==> src/rtl/clk_div_pkg.sv <==
// clk_div_pkg: shared constants, FSM encoding and helpers for the programmable clock divider.
package clk_div_pkg;
  localparam int MIN_DIV = 2;
  typedef enum logic [0:0] {IDLE = 1'b0, RUN = 1'b1} state_e;
  function automatic int unsigned half_up(input int unsigned n);
    return (n + 1) >> 1;
  endfunction
endpackage

==> src/rtl/clk_div_prog_if.sv <==
// clk_div_prog_if: control and output bundle of the programmable clock divider.
interface clk_div_prog_if #(
  parameter int WIDTH = 8
);
  logic             en;
  logic [WIDTH-1:0] div_val;
  logic             div_load;
  logic             clk_div;
  logic             tick;
  logic             load_ack;
  logic             load_err;
  modport master (output en, div_val, div_load, input clk_div, tick, load_ack, load_err);
  modport slave (input en, div_val, div_load, output clk_div, tick, load_ack, load_err);
endinterface

==> src/rtl/clk_div_neg_stage.sv <==
// clk_div_neg_stage: single falling-edge flop, isolated so its clocking is explicit for timing constraints.
module clk_div_neg_stage (
  input  logic clk,
  input  logic rst_n,
  input  logic d,
  output logic q
);
  always_ff @(negedge clk or negedge rst_n)
    if (!rst_n) q <= 1'b0;
    else q <= d;
endmodule

==> src/rtl/clk_div_prog.sv <==
// clk_div_prog: runtime-programmable 50%-duty clock divider with boundary-aligned divisor change
// and a run/stop enable that always finishes the current period before parking low.
module clk_div_prog
  import clk_div_pkg::*;
#(
  parameter int WIDTH       = 8,
  parameter int DEFAULT_DIV = 10
) (
  input logic           clk,
  input logic           rst_n,
  clk_div_prog_if.slave bus
);
  localparam logic [0:0]       ST_IDLE = IDLE;
  localparam logic [0:0]       ST_RUN  = RUN;
  localparam logic [WIDTH-1:0] ONE     = WIDTH'(1);
  localparam logic [WIDTH-1:0] MIN     = WIDTH'(MIN_DIV);
  localparam logic [WIDTH-1:0] DEF     = WIDTH'(DEFAULT_DIV);
  logic [0:0]       state_q, state_d;
  logic [WIDTH-1:0] n_q, n_d, p_q, p_d, cnt_q, cnt_d;
  logic             pv_q, pv_d, odd_q, odd_d, r_pos_q, r_pos_d;
  logic             ack_q, ack_d, err_q, err_d;
  logic             r_neg, wrap, apply, load_ok;
  always_comb begin
    wrap    = state_q == ST_RUN && cnt_q == n_q - ONE;
    apply   = pv_q && (state_q == ST_IDLE || wrap);
    load_ok = bus.div_load && bus.div_val >= MIN;
    n_d     = apply ? p_q : n_q;
    odd_d   = n_d[0];
    p_d     = load_ok ? bus.div_val : p_q;
    pv_d    = load_ok || (pv_q && !apply);
    state_d = (state_q == ST_RUN && !wrap) || bus.en ? ST_RUN : ST_IDLE;
    // parking at N-1 keeps r_pos low and makes the restart edge land on count 0
    cnt_d   = state_d == ST_IDLE ? n_d - ONE : (state_q == ST_RUN && !wrap) ? cnt_q + ONE : '0;
    r_pos_d = cnt_d < WIDTH'(half_up(32'(n_d)));
    ack_d   = apply;
    err_d   = bus.div_load && bus.div_val < MIN;
  end
  always_ff @(posedge clk or negedge rst_n)
    if (!rst_n) begin
      state_q <= ST_IDLE;
      n_q     <= DEF;
      p_q     <= DEF;
      pv_q    <= 1'b0;
      cnt_q   <= DEF - ONE;
      odd_q   <= DEF[0];
      r_pos_q <= 1'b0;
      ack_q   <= 1'b0;
      err_q   <= 1'b0;
    end else begin
      state_q <= state_d;
      n_q     <= n_d;
      p_q     <= p_d;
      pv_q    <= pv_d;
      cnt_q   <= cnt_d;
      odd_q   <= odd_d;
      r_pos_q <= r_pos_d;
      ack_q   <= ack_d;
      err_q   <= err_d;
    end
  clk_div_neg_stage u_neg (
    .clk   (clk),
    .rst_n (rst_n),
    .d     (r_pos_q),
    .q     (r_neg)
  );
  // odd N: the half-cycle-late copy trims the rising edge so high and low are N/2 each
  assign bus.clk_div  = odd_q ? r_pos_q & r_neg : r_pos_q;
  assign bus.tick     = cnt_q == '0;
  assign bus.load_ack = ack_q;
  assign bus.load_err = err_q;
endmodule

==> src/flat_wrapper.sv <==
// flat-port wrapper written by rule: the top's interface ports become plain ports
module clk_div_prog_flat import clk_div_pkg::*;
#(
  parameter int WIDTH       = 8,
  parameter int DEFAULT_DIV = 10
)
  (clk, rst_n, bus_en, bus_div_val, bus_div_load, bus_clk_div, bus_tick, bus_load_ack, bus_load_err);
  clk_div_prog_if #(.WIDTH(WIDTH)) bus_i ();
  input logic clk;
  input logic rst_n;
  input wire logic [$bits(bus_i.en)-1:0] bus_en;
  input wire logic [$bits(bus_i.div_val)-1:0] bus_div_val;
  input wire logic [$bits(bus_i.div_load)-1:0] bus_div_load;
  output wire logic [$bits(bus_i.clk_div)-1:0] bus_clk_div;
  output wire logic [$bits(bus_i.tick)-1:0] bus_tick;
  output wire logic [$bits(bus_i.load_ack)-1:0] bus_load_ack;
  output wire logic [$bits(bus_i.load_err)-1:0] bus_load_err;
  assign bus_i.en = bus_en;
  assign bus_i.div_val = bus_div_val;
  assign bus_i.div_load = bus_div_load;
  assign bus_clk_div = bus_i.clk_div;
  assign bus_tick = bus_i.tick;
  assign bus_load_ack = bus_i.load_ack;
  assign bus_load_err = bus_i.load_err;
  clk_div_prog #(.WIDTH(WIDTH), .DEFAULT_DIV(DEFAULT_DIV)) u_core (.clk(clk), .rst_n(rst_n), .bus(bus_i));
endmodule
==> config.mk <==
export PLATFORM = ihp-sg13g2
export DESIGN_NAME = clk_div_prog_flat
export DESIGN_NICKNAME = d
export VERILOG_FILES = /design/src/rtl/clk_div_pkg.sv /design/src/rtl/clk_div_prog_if.sv /design/src/rtl/clk_div_neg_stage.sv /design/src/rtl/clk_div_prog.sv /design/src/flat_wrapper.sv
export SDC_FILE = /design/constraint.sdc
export NUM_CORES = 1
export LEC_CHECK = 0
export BUFFER_PORTS_ARGS = -buffer_cell sg13g2_buf_2
export CAP_MARGIN = 10
export CORE_UTILIZATION = 50
export DETAILED_ROUTE_END_ITERATION = 8
export PLACE_DENSITY_LB_ADDON = 0.15
export SYNTH_ARGS = -nofsm -noshare
export SYNTH_HDL_FRONTEND = slang
export SYNTH_SLANG_ARGS = --single-unit
==> constraint.sdc <==
create_clock -name clk -period 6.55 [get_ports clk]
set_input_delay 0.655 -clock clk [delete_from_list [all_inputs] [get_ports clk]]
set_output_delay 0.655 -clock clk [all_outputs]
set_load 0.02 [all_outputs]
# After elaboration in Yosys (flattened, before gate mapping)
# Index checks and enable logic that the tools add are counted.
# totals
word_cells	37
input_bits	12
output_inout_bits	4
ff_bits	31
# classes
n_eq_ne	1
n_lt_le_gt_ge	3
addsub	4
n_mux	5
bitwise	2
n_reduce_logical	12
# op_table
operator	count
8-bit two-way mux	3
8-bit by 1-bit subtractor with 8-bit output, second input constant	2
8-bit by 1-bit adder with 9-bit output, second input constant	1
8-bit by 1-bit adder with 8-bit output, second input constant	1
8-bit equality test	1
8-bit by 2-bit greater-or-equal comparator with 1-bit output, second input constant	1
8-bit logical NOT	1
8-bit by 2-bit less-than comparator with 1-bit output, second input constant	1
8-bit less-than comparator	1
1-bit logical AND	6
1-bit logical OR	3
1-bit logical NOT	2
1-bit two-way mux	2
1-bit bitwise AND	1
1-bit NOT	1

# Depth between registers and ports, before layout
# Gate-level depths: netlist (run 1).
# depth
word_depth	9
depth_mapped	17

# By module
# Synthesis (run 1) repeated with hierarchy kept, for this count alone.
# hier_totals
hier_cells	271
area_unflattened_um2	3938.7
# by_module_without_submodules
module	cells_each	instances	seq_area_each_um2	area_per_inst_um2
clk_div_prog	269	1	1420.7	3882.5
clk_div_neg_stage	2	1	49.0	56.2

==> results of run 1 <==
[stage by stage]
stage               power (mW)  worst slack (ns)  cell area (µm²)  hold WS, ns  cells
CTS                      0.858              1.97             4240        0.327    301
detailed placement       0.757              2.21             4090        0.316    289
floorplan                0.685              2.28             3990        0.278    272
finish                   0.859              1.99             4240        0.321    301
global placement         0.755              2.21             4090        0.309    289
global route             0.924              1.90             4240        0.343    301
[sequential cells by signal (all words and copies together), names as in the netlist]
name,count
u_core.state_q,1
u_core.r_pos_q,1
u_core.n_q,8
u_core.pv_q,1
u_core.u_neg.q,1
u_core.cnt_q,8
u_core.bus.load_ack,1
u_core.bus.load_err,1
u_core.p_q,8
[logic make-up after synthesis]
kind of cell	synth area share
AND/OR/NAND/NOR	0.272
flip-flops	0.368
buffers and inverters	0.0545
AO/OA/AOI/OAI	0.165
XOR/XNOR	0.0582
multiplexers	0.0827
[cells in the mapped netlist (2+ instances only)]
library cell   n
a21oi_2        3
nor3_1         5
nand3b_1       4
xnor2_1       10
o21ai_1       20
mux2_1        16
dfrbpq_1      30
buf_1          3
inv_2          2
nor2b_1       10
nand2_1       27
or4_1          2
and4_1         2
inv_1         16
nor2_1        15
nand2b_1      13
a21oi_1       19
buf_4          2
nand4_1        7
or2_1          9
nand3_1       11
and2_1         8
a21o_1         8
nor4_1         3
a221oi_1       8
xor2_1         6
mux2_2         2
a22oi_1        4
[worst max-delay path by stage]
stage              startpoint  slack (ns)  cells after the start           to
3_3_place_gp   u_core.u_neg.q        2.21                      3  bus_clk_div
2_1_floorplan  u_core.u_neg.q        2.28                      2  bus_clk_div
3_5_place_dp   u_core.u_neg.q        2.21                      3  bus_clk_div
5_1_grt        u_core.u_neg.q        1.90                      3  bus_clk_div
4_1_cts        u_core.u_neg.q        1.97                      3  bus_clk_div
6_report       u_core.u_neg.q        1.99                      3  bus_clk_div
[cell type report]
class                           count  share of cell area
Timing Repair Buffer               24              0.0475
Sequential cell                    30               0.347
Clock buffer                       10              0.0325
Multi-Input combinational cell    216               0.544
Clock inverter                      3             0.00385
Inverter                           18              0.0253
[metal layers]
layer | vias to the layer above | part of all wire | GRT usage
Metal2 | 932 | 0.51 | 0.184
Metal4 | 0 | 0.045 | 0
Metal1 | 1036 | - | -
Metal3 | 62 | 0.44 | 0.110
Metal5 | - | 0 | 0
[power by group through the flow]
stage | Sequential [mW] | Combinational (mW) | Clock, mW
finish | 0.373 | 0.386 | 0.0997
global route | 0.381 | 0.432 | 0.112
CTS | 0.374 | 0.382 | 0.102
detailed placement | 0.377 | 0.379 | 0.00114
floorplan | 0.359 | 0.325 | 0.00114
global placement | 0.376 | 0.378 | 0.00114
==> results.py, run 1 <==
metrics = {
    "run_status": {
        "status": "finished, final reports clean",
    },
    "sta": {
        "rsz0062_at_grt": "false",
        "tightest_slew_ns": 0.561,
        "drv_fanout": 0,
        "relSlewSlack": 0.776,
        "setup_viol_count_final": 0,
        "slew_viol_final": 0,
        "finClkSkew_ns": 0.00673,
        "finalHoldViolations": 0,
        "fin_setup_tns_ns": 0,
    },
    "logic_synthesis": {
        "avgSynthCellArea_um2": 14.7,
        "syn_nets": 284,
        "synth_seq_cells": 30,
        "synth_area_leaders": "dfrbpq_1 37%, mux2_1 7.3%, nand2_1 4.9%, o21ai_1 4.5%, a21oi_1 4.3%",
        "ys_seq_area_frac": 0.368,
        "synth_top_area_frac": 0.368,
        "synth_area_um2": 3990,
        "syn_inst": 272,
        "ys.flop_type": "dfrbpq_1",
        "ys_warn_count": 1,
        "synth_cell_types": 35,
        "post-synth-top-area-cell": "dfrbpq_1",
    },
    "cells_and_area": {
        "nNetsFinal": 312,
        "multi_input_area_um2": 2310,
        "area_growth_pct": 6.13,
        "num-fill-cells": 453,
        "mostFrequentLayoutCells": "30 x dfrbpq_1, 27 x nand2_1, 20 x o21ai_1",
        "mostFrequentLayoutCell": "dfrbpq_1",
        "antennaDiodeCount": 0,
        "regArea_um2": 1470,
        "drive_gt1_frac": 0.116,
        "final_util": 0.549,
    },
    "clock_network": {
        "clk_latency_ns": 0.23,
        "path_clk_slew_ns": 0.04,
        "cts_root_buffer": "buf_4",
        "cts_setup_buffers": 0,
        "cts_buffers": 9,
        "max-clock-path-buffers": 2,
        "cts_resized": 0,
        "cts_hold_buffers": 0,
        "cts.sinks": 30,
        "cts-htree-levels": 3,
        "cts_tree": "done",
    },
    "global_routing": {
        "grt-ovfl-total": 0,
        "grt_pass1_vias": 2074,
        "grt.total_usage": 0.0711,
        "grt_max_degree": 9,
        "grt_pass1_wl_mm": 12.3,
        "grt_antenna_before_repair": 0,
    },
    "critical_path": {
        "cp-start-kind": "flip-flop",
        "regToRegSetupSlack_ns": 2.98,
        "slowest_delay_ns": 0.16,
        "regToRegStartpoint": "u_core.r_pos_q",
        "rr_worst_depth": 0,
        "crit_chain": "nand2b_1 -> and2_1 -> buf_2",
        "critPathSlowestCell": "dfrbpq_1",
        "required_ns": 5.89,
        "critPathBufInv": 1,
        "rr_endpoint": "u_core.u_neg.q",
        "crit_path_max_fanout": 1,
        "arrival_ns": 3.91,
        "path_class": "flip-flop to output pin",
        "path_delay_family": "flip-flops",
        "endpoint_kind": "output pin",
    },
    "detailed_routing": {
        "wl_metal3_mm": 3.23,
        "wire_per_inst_um": 24.3,
        "route.metal4.wl_um": 330,
        "vias": 2030,
        "drtIter0Drc": 146,
        "wl_metal2_mm": 3.75,
        "vias_per_cell": 6.74,
        "postRouteAntennaNets": 0,
        "drcViolationCount": 0,
        "drtPass1Iterations": 4,
        "wirelength_mm": 7.31,
    },
    "die": {
        "taps": 0,
        "start_util": 0.517,
        "die_area_um2": 15500,
        "rows": 23,
        "die_h_um": 124,
        "die_w_um": 124,
        "ios": 16,
        "core_area_um2": 7720,
    },
    "power_and_ir_drop": {
        "seq_power_share": 0.435,
        "comb_power_share": 0.449,
        "p_leak_nw": 234,
        "power_switching_uw": 306,
        "max-vdd-ir-drop_v": 0.00234,
        "internal-power_uw": 552,
        "powerDensity_nw_per_um2": 203,
        "sw_frac_of_total": 0.357,
        "p_clk_frac": 0.116,
    },
    "run": {
        "cap_violations": 0,
    },
    "min_path": {
        "hp-start": "u_core.p_q[4]",
        "worst_hold_path.num_cells": 2,
        "hp-class": "flip-flop to flip-flop",
        "holdPathEnd": "u_core.p_q[4]",
    },
    "placement": {
        "io_buffers": 15,
        "place.gp.congestion": 0.436,
        "dp_hpwl_mm": 5.78,
    },
}
Power figures use the tool's default switching activity.
==> inputs of run 2 (changes only) <==
Settings changed: ABC_AREA from default to 1.
Clock period 6.55 ns to 4.7 ns, I/O delays scaled along.
==> results.py, run 2 <==
metrics = {
    "power_and_ir_drop": {
        "p_leak_nw": 192,
        "power_switching_uw": 334,
        "max-vdd-ir-drop_v": 0.00165,
        "comb_power_share": 0.387,
        "power_mw": 1.02,
        "sw_frac_of_total": 0.329,
        "internal-power_uw": 683,
        "powerDensity_nw_per_um2": 277,
        "seq_power_share": 0.485,
        "p_clk_frac": 0.129,
    },
    "clock_network": {
        "cts_tree": "done",
        "cts_hold_buffers": 0,
        "cts_buffers": 9,
        "cts_root_buffer": "buf_4",
        "max-clock-path-buffers": 2,
        "cts.sinks": 30,
        "path_clk_slew_ns": 0.04,
        "clk_latency_ns": 0.22,
        "cts_resized": 0,
        "cts_setup_buffers": 0,
        "cts-htree-levels": 3,
    },
    "sta": {
        "setup_viol_count_final": 0,
        "slew_viol_final": 0,
        "finalHoldViolations": 0,
        "tightest_slew_ns": 0.311,
        "finClkSkew_ns": 0.00406,
        "finalWorstSetupSlack_ns": 1.32,
        "rsz0062_at_grt": "false",
        "hold_slack_ns": 0.319,
        "relSlewSlack": 0.876,
        "drv_fanout": 0,
        "fin_setup_tns_ns": 0,
    },
    "logic_synthesis": {
        "ys_warn_count": 1,
        "synth_top_area_frac": 0.437,
        "synth.most_common_cell": "nand2_1",
        "syn_inst": 251,
        "ys_seq_area_frac": 0.437,
        "ys_top_cells_by_count": "75 x nand2_1, 30 x dfrbpq_1, 29 x inv_1",
        "syn_nets": 263,
        "synth_area_um2": 3370,
        "synth_area_leaders": "dfrbpq_1 44%, nand2_1 16%, nand3_1 6.2%, xnor2_1 4.7%, inv_1 4.7%",
        "synth_seq_cells": 30,
        "ys.flop_type": "dfrbpq_1",
        "avgSynthCellArea_um2": 13.4,
        "post-synth-top-area-cell": "dfrbpq_1",
        "synth_cell_types": 26,
    },
    "die": {
        "die_h_um": 117,
        "die_area_um2": 13700,
        "core_area_um2": 6480,
        "ios": 16,
        "rows": 21,
        "start_util": 0.520,
        "die_w_um": 117,
        "taps": 0,
    },
    "detailed_routing": {
        "drtPass1Iterations": 4,
        "drcViolationCount": 0,
        "postRouteAntennaNets": 0,
        "vias_per_cell": 5.62,
        "wire_per_inst_um": 19.3,
        "drtIter0Drc": 108,
        "wirelength_mm": 5.46,
        "vias": 1586,
    },
    "global_routing": {
        "grt_pass1_wl_mm": 9.08,
        "grt_max_degree": 9,
        "grt_pass1_vias": 1601,
        "grt_antenna_before_repair": 0,
        "grt-ovfl-total": 0,
        "grt.total_usage": 0.0602,
    },
    "critical_path": {
        "critPathSlowestCell": "dfrbpq_1",
        "crit_chain": "nor2_1 -> nor2b_1 -> buf_2",
        "critPathBufInv": 1,
        "endpoint_kind": "output pin",
        "slowest_delay_ns": 0.17,
        "path_delay_family": "flip-flops",
        "cp-start-kind": "flip-flop",
        "crit_path_max_fanout": 1,
        "required_ns": 4.23,
        "arrival_ns": 2.91,
        "path_class": "flip-flop to output pin",
    },
    "run": {
        "cap_violations": 0,
    },
    "cells_and_area": {
        "area_growth_pct": 9.11,
        "mostFrequentLayoutCells": "75 x nand2_1, 31 x inv_1, 30 x dfrbpq_1",
        "nNetsFinal": 294,
        "antennaDiodeCount": 0,
        "mostFrequentLayoutCell": "nand2_1",
        "drive_gt1_frac": 0.117,
        "top_regs": "u_core.cnt_q x8, u_core.n_q x8, u_core.p_q x8",
    },
    "placement": {
        "place.gp.congestion": 0.501,
        "pre_cts_slack_ns": 1.53,
        "dp_hpwl_mm": 4.49,
        "io_buffers": 15,
    },
    "min_path": {
        "hp-class": "flip-flop to flip-flop",
    },
    "run_status": {
        "status": "finished, final reports clean",
    },
}
-- run 2: worst reg2reg max path, delay by kind of cell (launching register included) --
| kind | cells | stage delay [ns] |
|---|---|---|
| flip-flops | 1 | 0.23 |
| AND/OR/NAND/NOR | 17 | 1.37 |
| buffers and inverters | 4 | 0.50 |
| AO/OA/AOI/OAI | 4 | 0.44 |
-- run 2: power by group through the flow --
stage / combinational, mW / sequential (mW) / clock, mW
6_report: 0.393 / 0.493 / 0.131
5_1_grt: 0.451 / 0.502 / 0.146
4_1_cts: 0.396 / 0.494 / 0.134
3_5_place_dp: 0.393 / 0.497 / 0.00159
3_3_place_gp: 0.387 / 0.496 / 0.00159
2_1_floorplan: 0.315 / 0.487 / 0.00159
-- run 2: path summary, 6_finish.rpt --
| check | start | endpoint | slack, ns | cells after the start |
|---|---|---|---|---|
| hold reg to reg | u_core.p_q[3] | u_core.p_q[3] | 0.32 | 2 |
| setup / recovery | u_core.u_neg.q | bus_clk_div | 1.32 | 3 |
| max in group asynchronous | rst_n | u_core.u_neg.q | 1.91 | 1 |
| hold / removal | u_core.p_q[3] | u_core.p_q[3] | 0.32 | 2 |
| min in group asynchronous | rst_n | u_core.p_q[4] | 0.64 | 2 |
| setup reg to reg | u_core.n_q[0] | u_core.r_pos_q | 2.05 | 25 |
-- run 2: area by class of cell --
cell class	count	area (µm²)
Fill cell	368	2810
Multi-Input combinational cell	188	1700
Clock buffer	9	131
Clock inverter	3	16.3
Timing Repair Buffer	23	194
Sequential cell	30	1470
Inverter	29	163
-- run 2: cell families (layout without fill, tap and decap cells) --
family                 Yosys count  after routing  synth area share
AO/OA/AOI/OAI                   22             22            0.0620
XOR/XNOR                        12             12            0.0518
buffers and inverters           33             64            0.0588
flip-flops                      30             30             0.437
multiplexers                     4              4            0.0216
AND/OR/NAND/NOR                150            150             0.369
-- run 2: stage by stage --
stage | area, µm² | instances | utilization
after floorplan | 3370 | 251 | -
after global routing | 3670 | 282 | 0.567
after global placement | 3530 | 271 | 0.545
after detailed placement | 3530 | 271 | 0.545
after CTS | 3670 | 282 | 0.567
final | 3670 | 282 | 0.567
-- run 2: metal layers --
| layer | part of all wire | track usage | wire [µm] |
|---|---|---|---|
| Metal5 | 0 | 0 | 0 |
| Metal4 | 0.028 | 0 | 153 |
| Metal3 | 0.44 | 0.0925 | 2420 |
| Metal2 | 0.53 | 0.157 | 2890 |
==> inputs of run 3 (changes only) <==
Clock period 4.7 ns to 2.8 ns, I/O delays scaled along.
==> results.py, run 3 (same netlist as run 2, synthesis figures left out) <==
metrics = {
    "run_status": {
        "status": "finished, final reports clean",
    },
    "sta": {
        "finalHoldViolations": 0,
        "finClkSkew_ns": 0.00712,
        "fmax_mhz": 399,
        "fin_crit_sh": 0.896,
        "setup_viol_count_final": 0,
        "relSlewSlack": 0.877,
        "rsz0062_at_grt": "false",
        "drv_fanout": 0,
        "fin_setup_tns_ns": 0,
        "hold_slack_ns": 0.197,
        "tightest_slew_ns": 0.308,
        "slew_viol_final": 0,
        "min_period_ns": 2.51,
    },
    "power_and_ir_drop": {
        "p_leak_nw": 180,
        "power_switching_uw": 606,
        "internal-power_mw": 1.17,
        "powerDensity_nw_per_um2": 473,
        "p_clk_frac": 0.127,
        "sw_frac_of_total": 0.341,
        "max-vdd-ir-drop_v": 0.00489,
        "comb_power_share": 0.403,
        "power_mw": 1.78,
        "seq_power_share": 0.470,
    },
    "clock_network": {
        "cts_buffers": 9,
        "cts.sinks": 30,
        "clk_latency_ns": 0.21,
        "cts_hold_buffers": 0,
        "path_clk_slew_ns": 0.04,
        "cts_tree": "done",
        "cts-htree-levels": 3,
        "max-clock-path-buffers": 2,
        "cts_root_buffer": "buf_4",
    },
    "detailed_routing": {
        "drcViolationCount": 0,
        "wirelength_mm": 6.20,
        "postRouteAntennaNets": 0,
        "drtIter0Drc": 80,
        "drtPass1Iterations": 4,
        "vias": 1712,
        "wire_per_inst_um": 21.3,
        "vias_per_cell": 5.88,
    },
    "critical_path": {
        "cpMostUsedCell": "nand2_1",
        "crit_path_max_fanout": 7,
        "crit_start": "u_core.n_q[0]",
        "regToRegSetupSlack_ns": 0.29,
        "arrival_ns": 2.61,
        "endpoint_kind": "flip-flop",
        "path_class": "flip-flop to flip-flop",
        "cp-start-kind": "flip-flop",
        "slowest_delay_ns": 0.24,
        "crit_chain": "inv_4 -> nand2_2 -> nor3_2 -> nand4_1 -> nand2_1 -> nand2_1 -> nand2_1 -> nor2b_1 -> nand2_1 -> nand2_2 -> nand2_2 -> buf_1 -> buf_2 -> o21ai_1 -> buf_2 -> nor3_2 -> nand3_1 -> xnor2_1 -> o21ai_1 -> nor2b_1 -> nor2_1 -> a21oi_1",
        "required_ns": 2.90,
        "regToRegStartpoint": "u_core.n_q[0]",
        "critPathSlowestCell": "dfrbpq_1",
    },
    "cells_and_area": {
        "drive_gt1_frac": 0.134,
        "final_area_um2": 3760,
        "mostFrequentLayoutCell": "nand2_1",
        "antennaDiodeCount": 0,
        "top_regs": "u_core.cnt_q x8, u_core.n_q x8, u_core.p_q x8",
        "area_growth_pct": 11.6,
        "nNetsFinal": 303,
        "mostFrequentLayoutCells": "75 x nand2_1, 31 x inv_1, 30 x dfrbpq_1",
        "fin_cells": 291,
    },
    "run": {
        "cap_violations": 0,
    },
    "die": {
        "rows": 21,
        "ios": 16,
        "die_area_um2": 13700,
        "die_h_um": 117,
        "die_w_um": 117,
        "taps": 0,
        "core_area_um2": 6480,
        "start_util": 0.520,
    },
    "placement": {
        "dpl.cell_count": 273,
        "io_buffers": 15,
        "place.gp.congestion": 0.497,
        "dp_hpwl_mm": 4.84,
        "placed_area_um2": 3550,
    },
    "global_routing": {
        "grtUsagemetal4": 0,
        "grt_pass1_vias": 1754,
        "gr-max-usage-layer": "Metal2",
        "grtUsagemetal2": 0.170,
        "grt_pass1_wl_mm": 9.98,
        "grt-ovfl-total": 0,
        "grt.total_usage": 0.0672,
        "grt_antenna_before_repair": 0,
        "use_metal3": 0.106,
        "grt_max_degree": 9,
    },
    "min_path": {
        "hp-class": "input port to flip-flop",
        "hp-start": "bus_div_val[3]",
    },
}
## run 3: power groups by stage
stage | logic [mW] | clock network, mW | registers, mW
after floorplan | 0.529 | 0.00266 | 0.817
after global placement | 0.672 | 0.00266 | 0.841
after detailed placement | 0.673 | 0.00266 | 0.841
after CTS | 0.678 | 0.233 | 0.836
after global routing | 0.814 | 0.257 | 0.847
final | 0.716 | 0.226 | 0.835
## run 3: repair_timing
| item | 4_1_cts | 5_1_grt |
|---|---|---|
| gates resized for setup | 0 | 3 |
| endpoints found under the setup margin | 0 | 1 |
| endpoints found under the hold margin | 0 | 0 |
| setup buffers | 0 | 7 |
## run 3: final timing paths
check	end	cells past startpoint
setup / recovery	u_core.r_pos_q	22
hold / removal	u_core.p_q[3]	2
setup reg to reg	u_core.r_pos_q	22
hold reg to reg	u_core.p_q[5]	1
max in group asynchronous	u_core.u_neg.q	1
min in group asynchronous	u_core.n_q[7]	2
## run 3: area by class of cell
class | count | area, µm²
clock inverter | 3 | 16.3
sequential | 30 | 1470
timing repair buffer | 32 | 267
multi-input combinational | 188 | 1710
inverter | 29 | 163
fill | 398 | 2720
clock buffer | 9 | 131
## run 3: through the flow
step,util,setup slack [ns]
CTS,0.569,0.264
floorplan,-,0.762
detailed placement,0.547,0.287
finish,0.580,0.292
global route,0.580,0.00443
global placement,0.547,0.304
## run 3: metal layers
layer   vias to the layer above  wire [µm]
Metal5                        -          0
Metal2                      770       3140
Metal3                       33       2820
Metal4                        0        236
Metal1                      909          -
## run 3: critical path, delay by kind of cell, from the launching register on
family / cells / cell delay (ns)
AO/OA/AOI/OAI: 3 / 0.33
XOR/XNOR: 1 / 0.14
buffers and inverters: 4 / 0.46
flip-flops: 1 / 0.24
AND/OR/NAND/NOR: 14 / 1.21
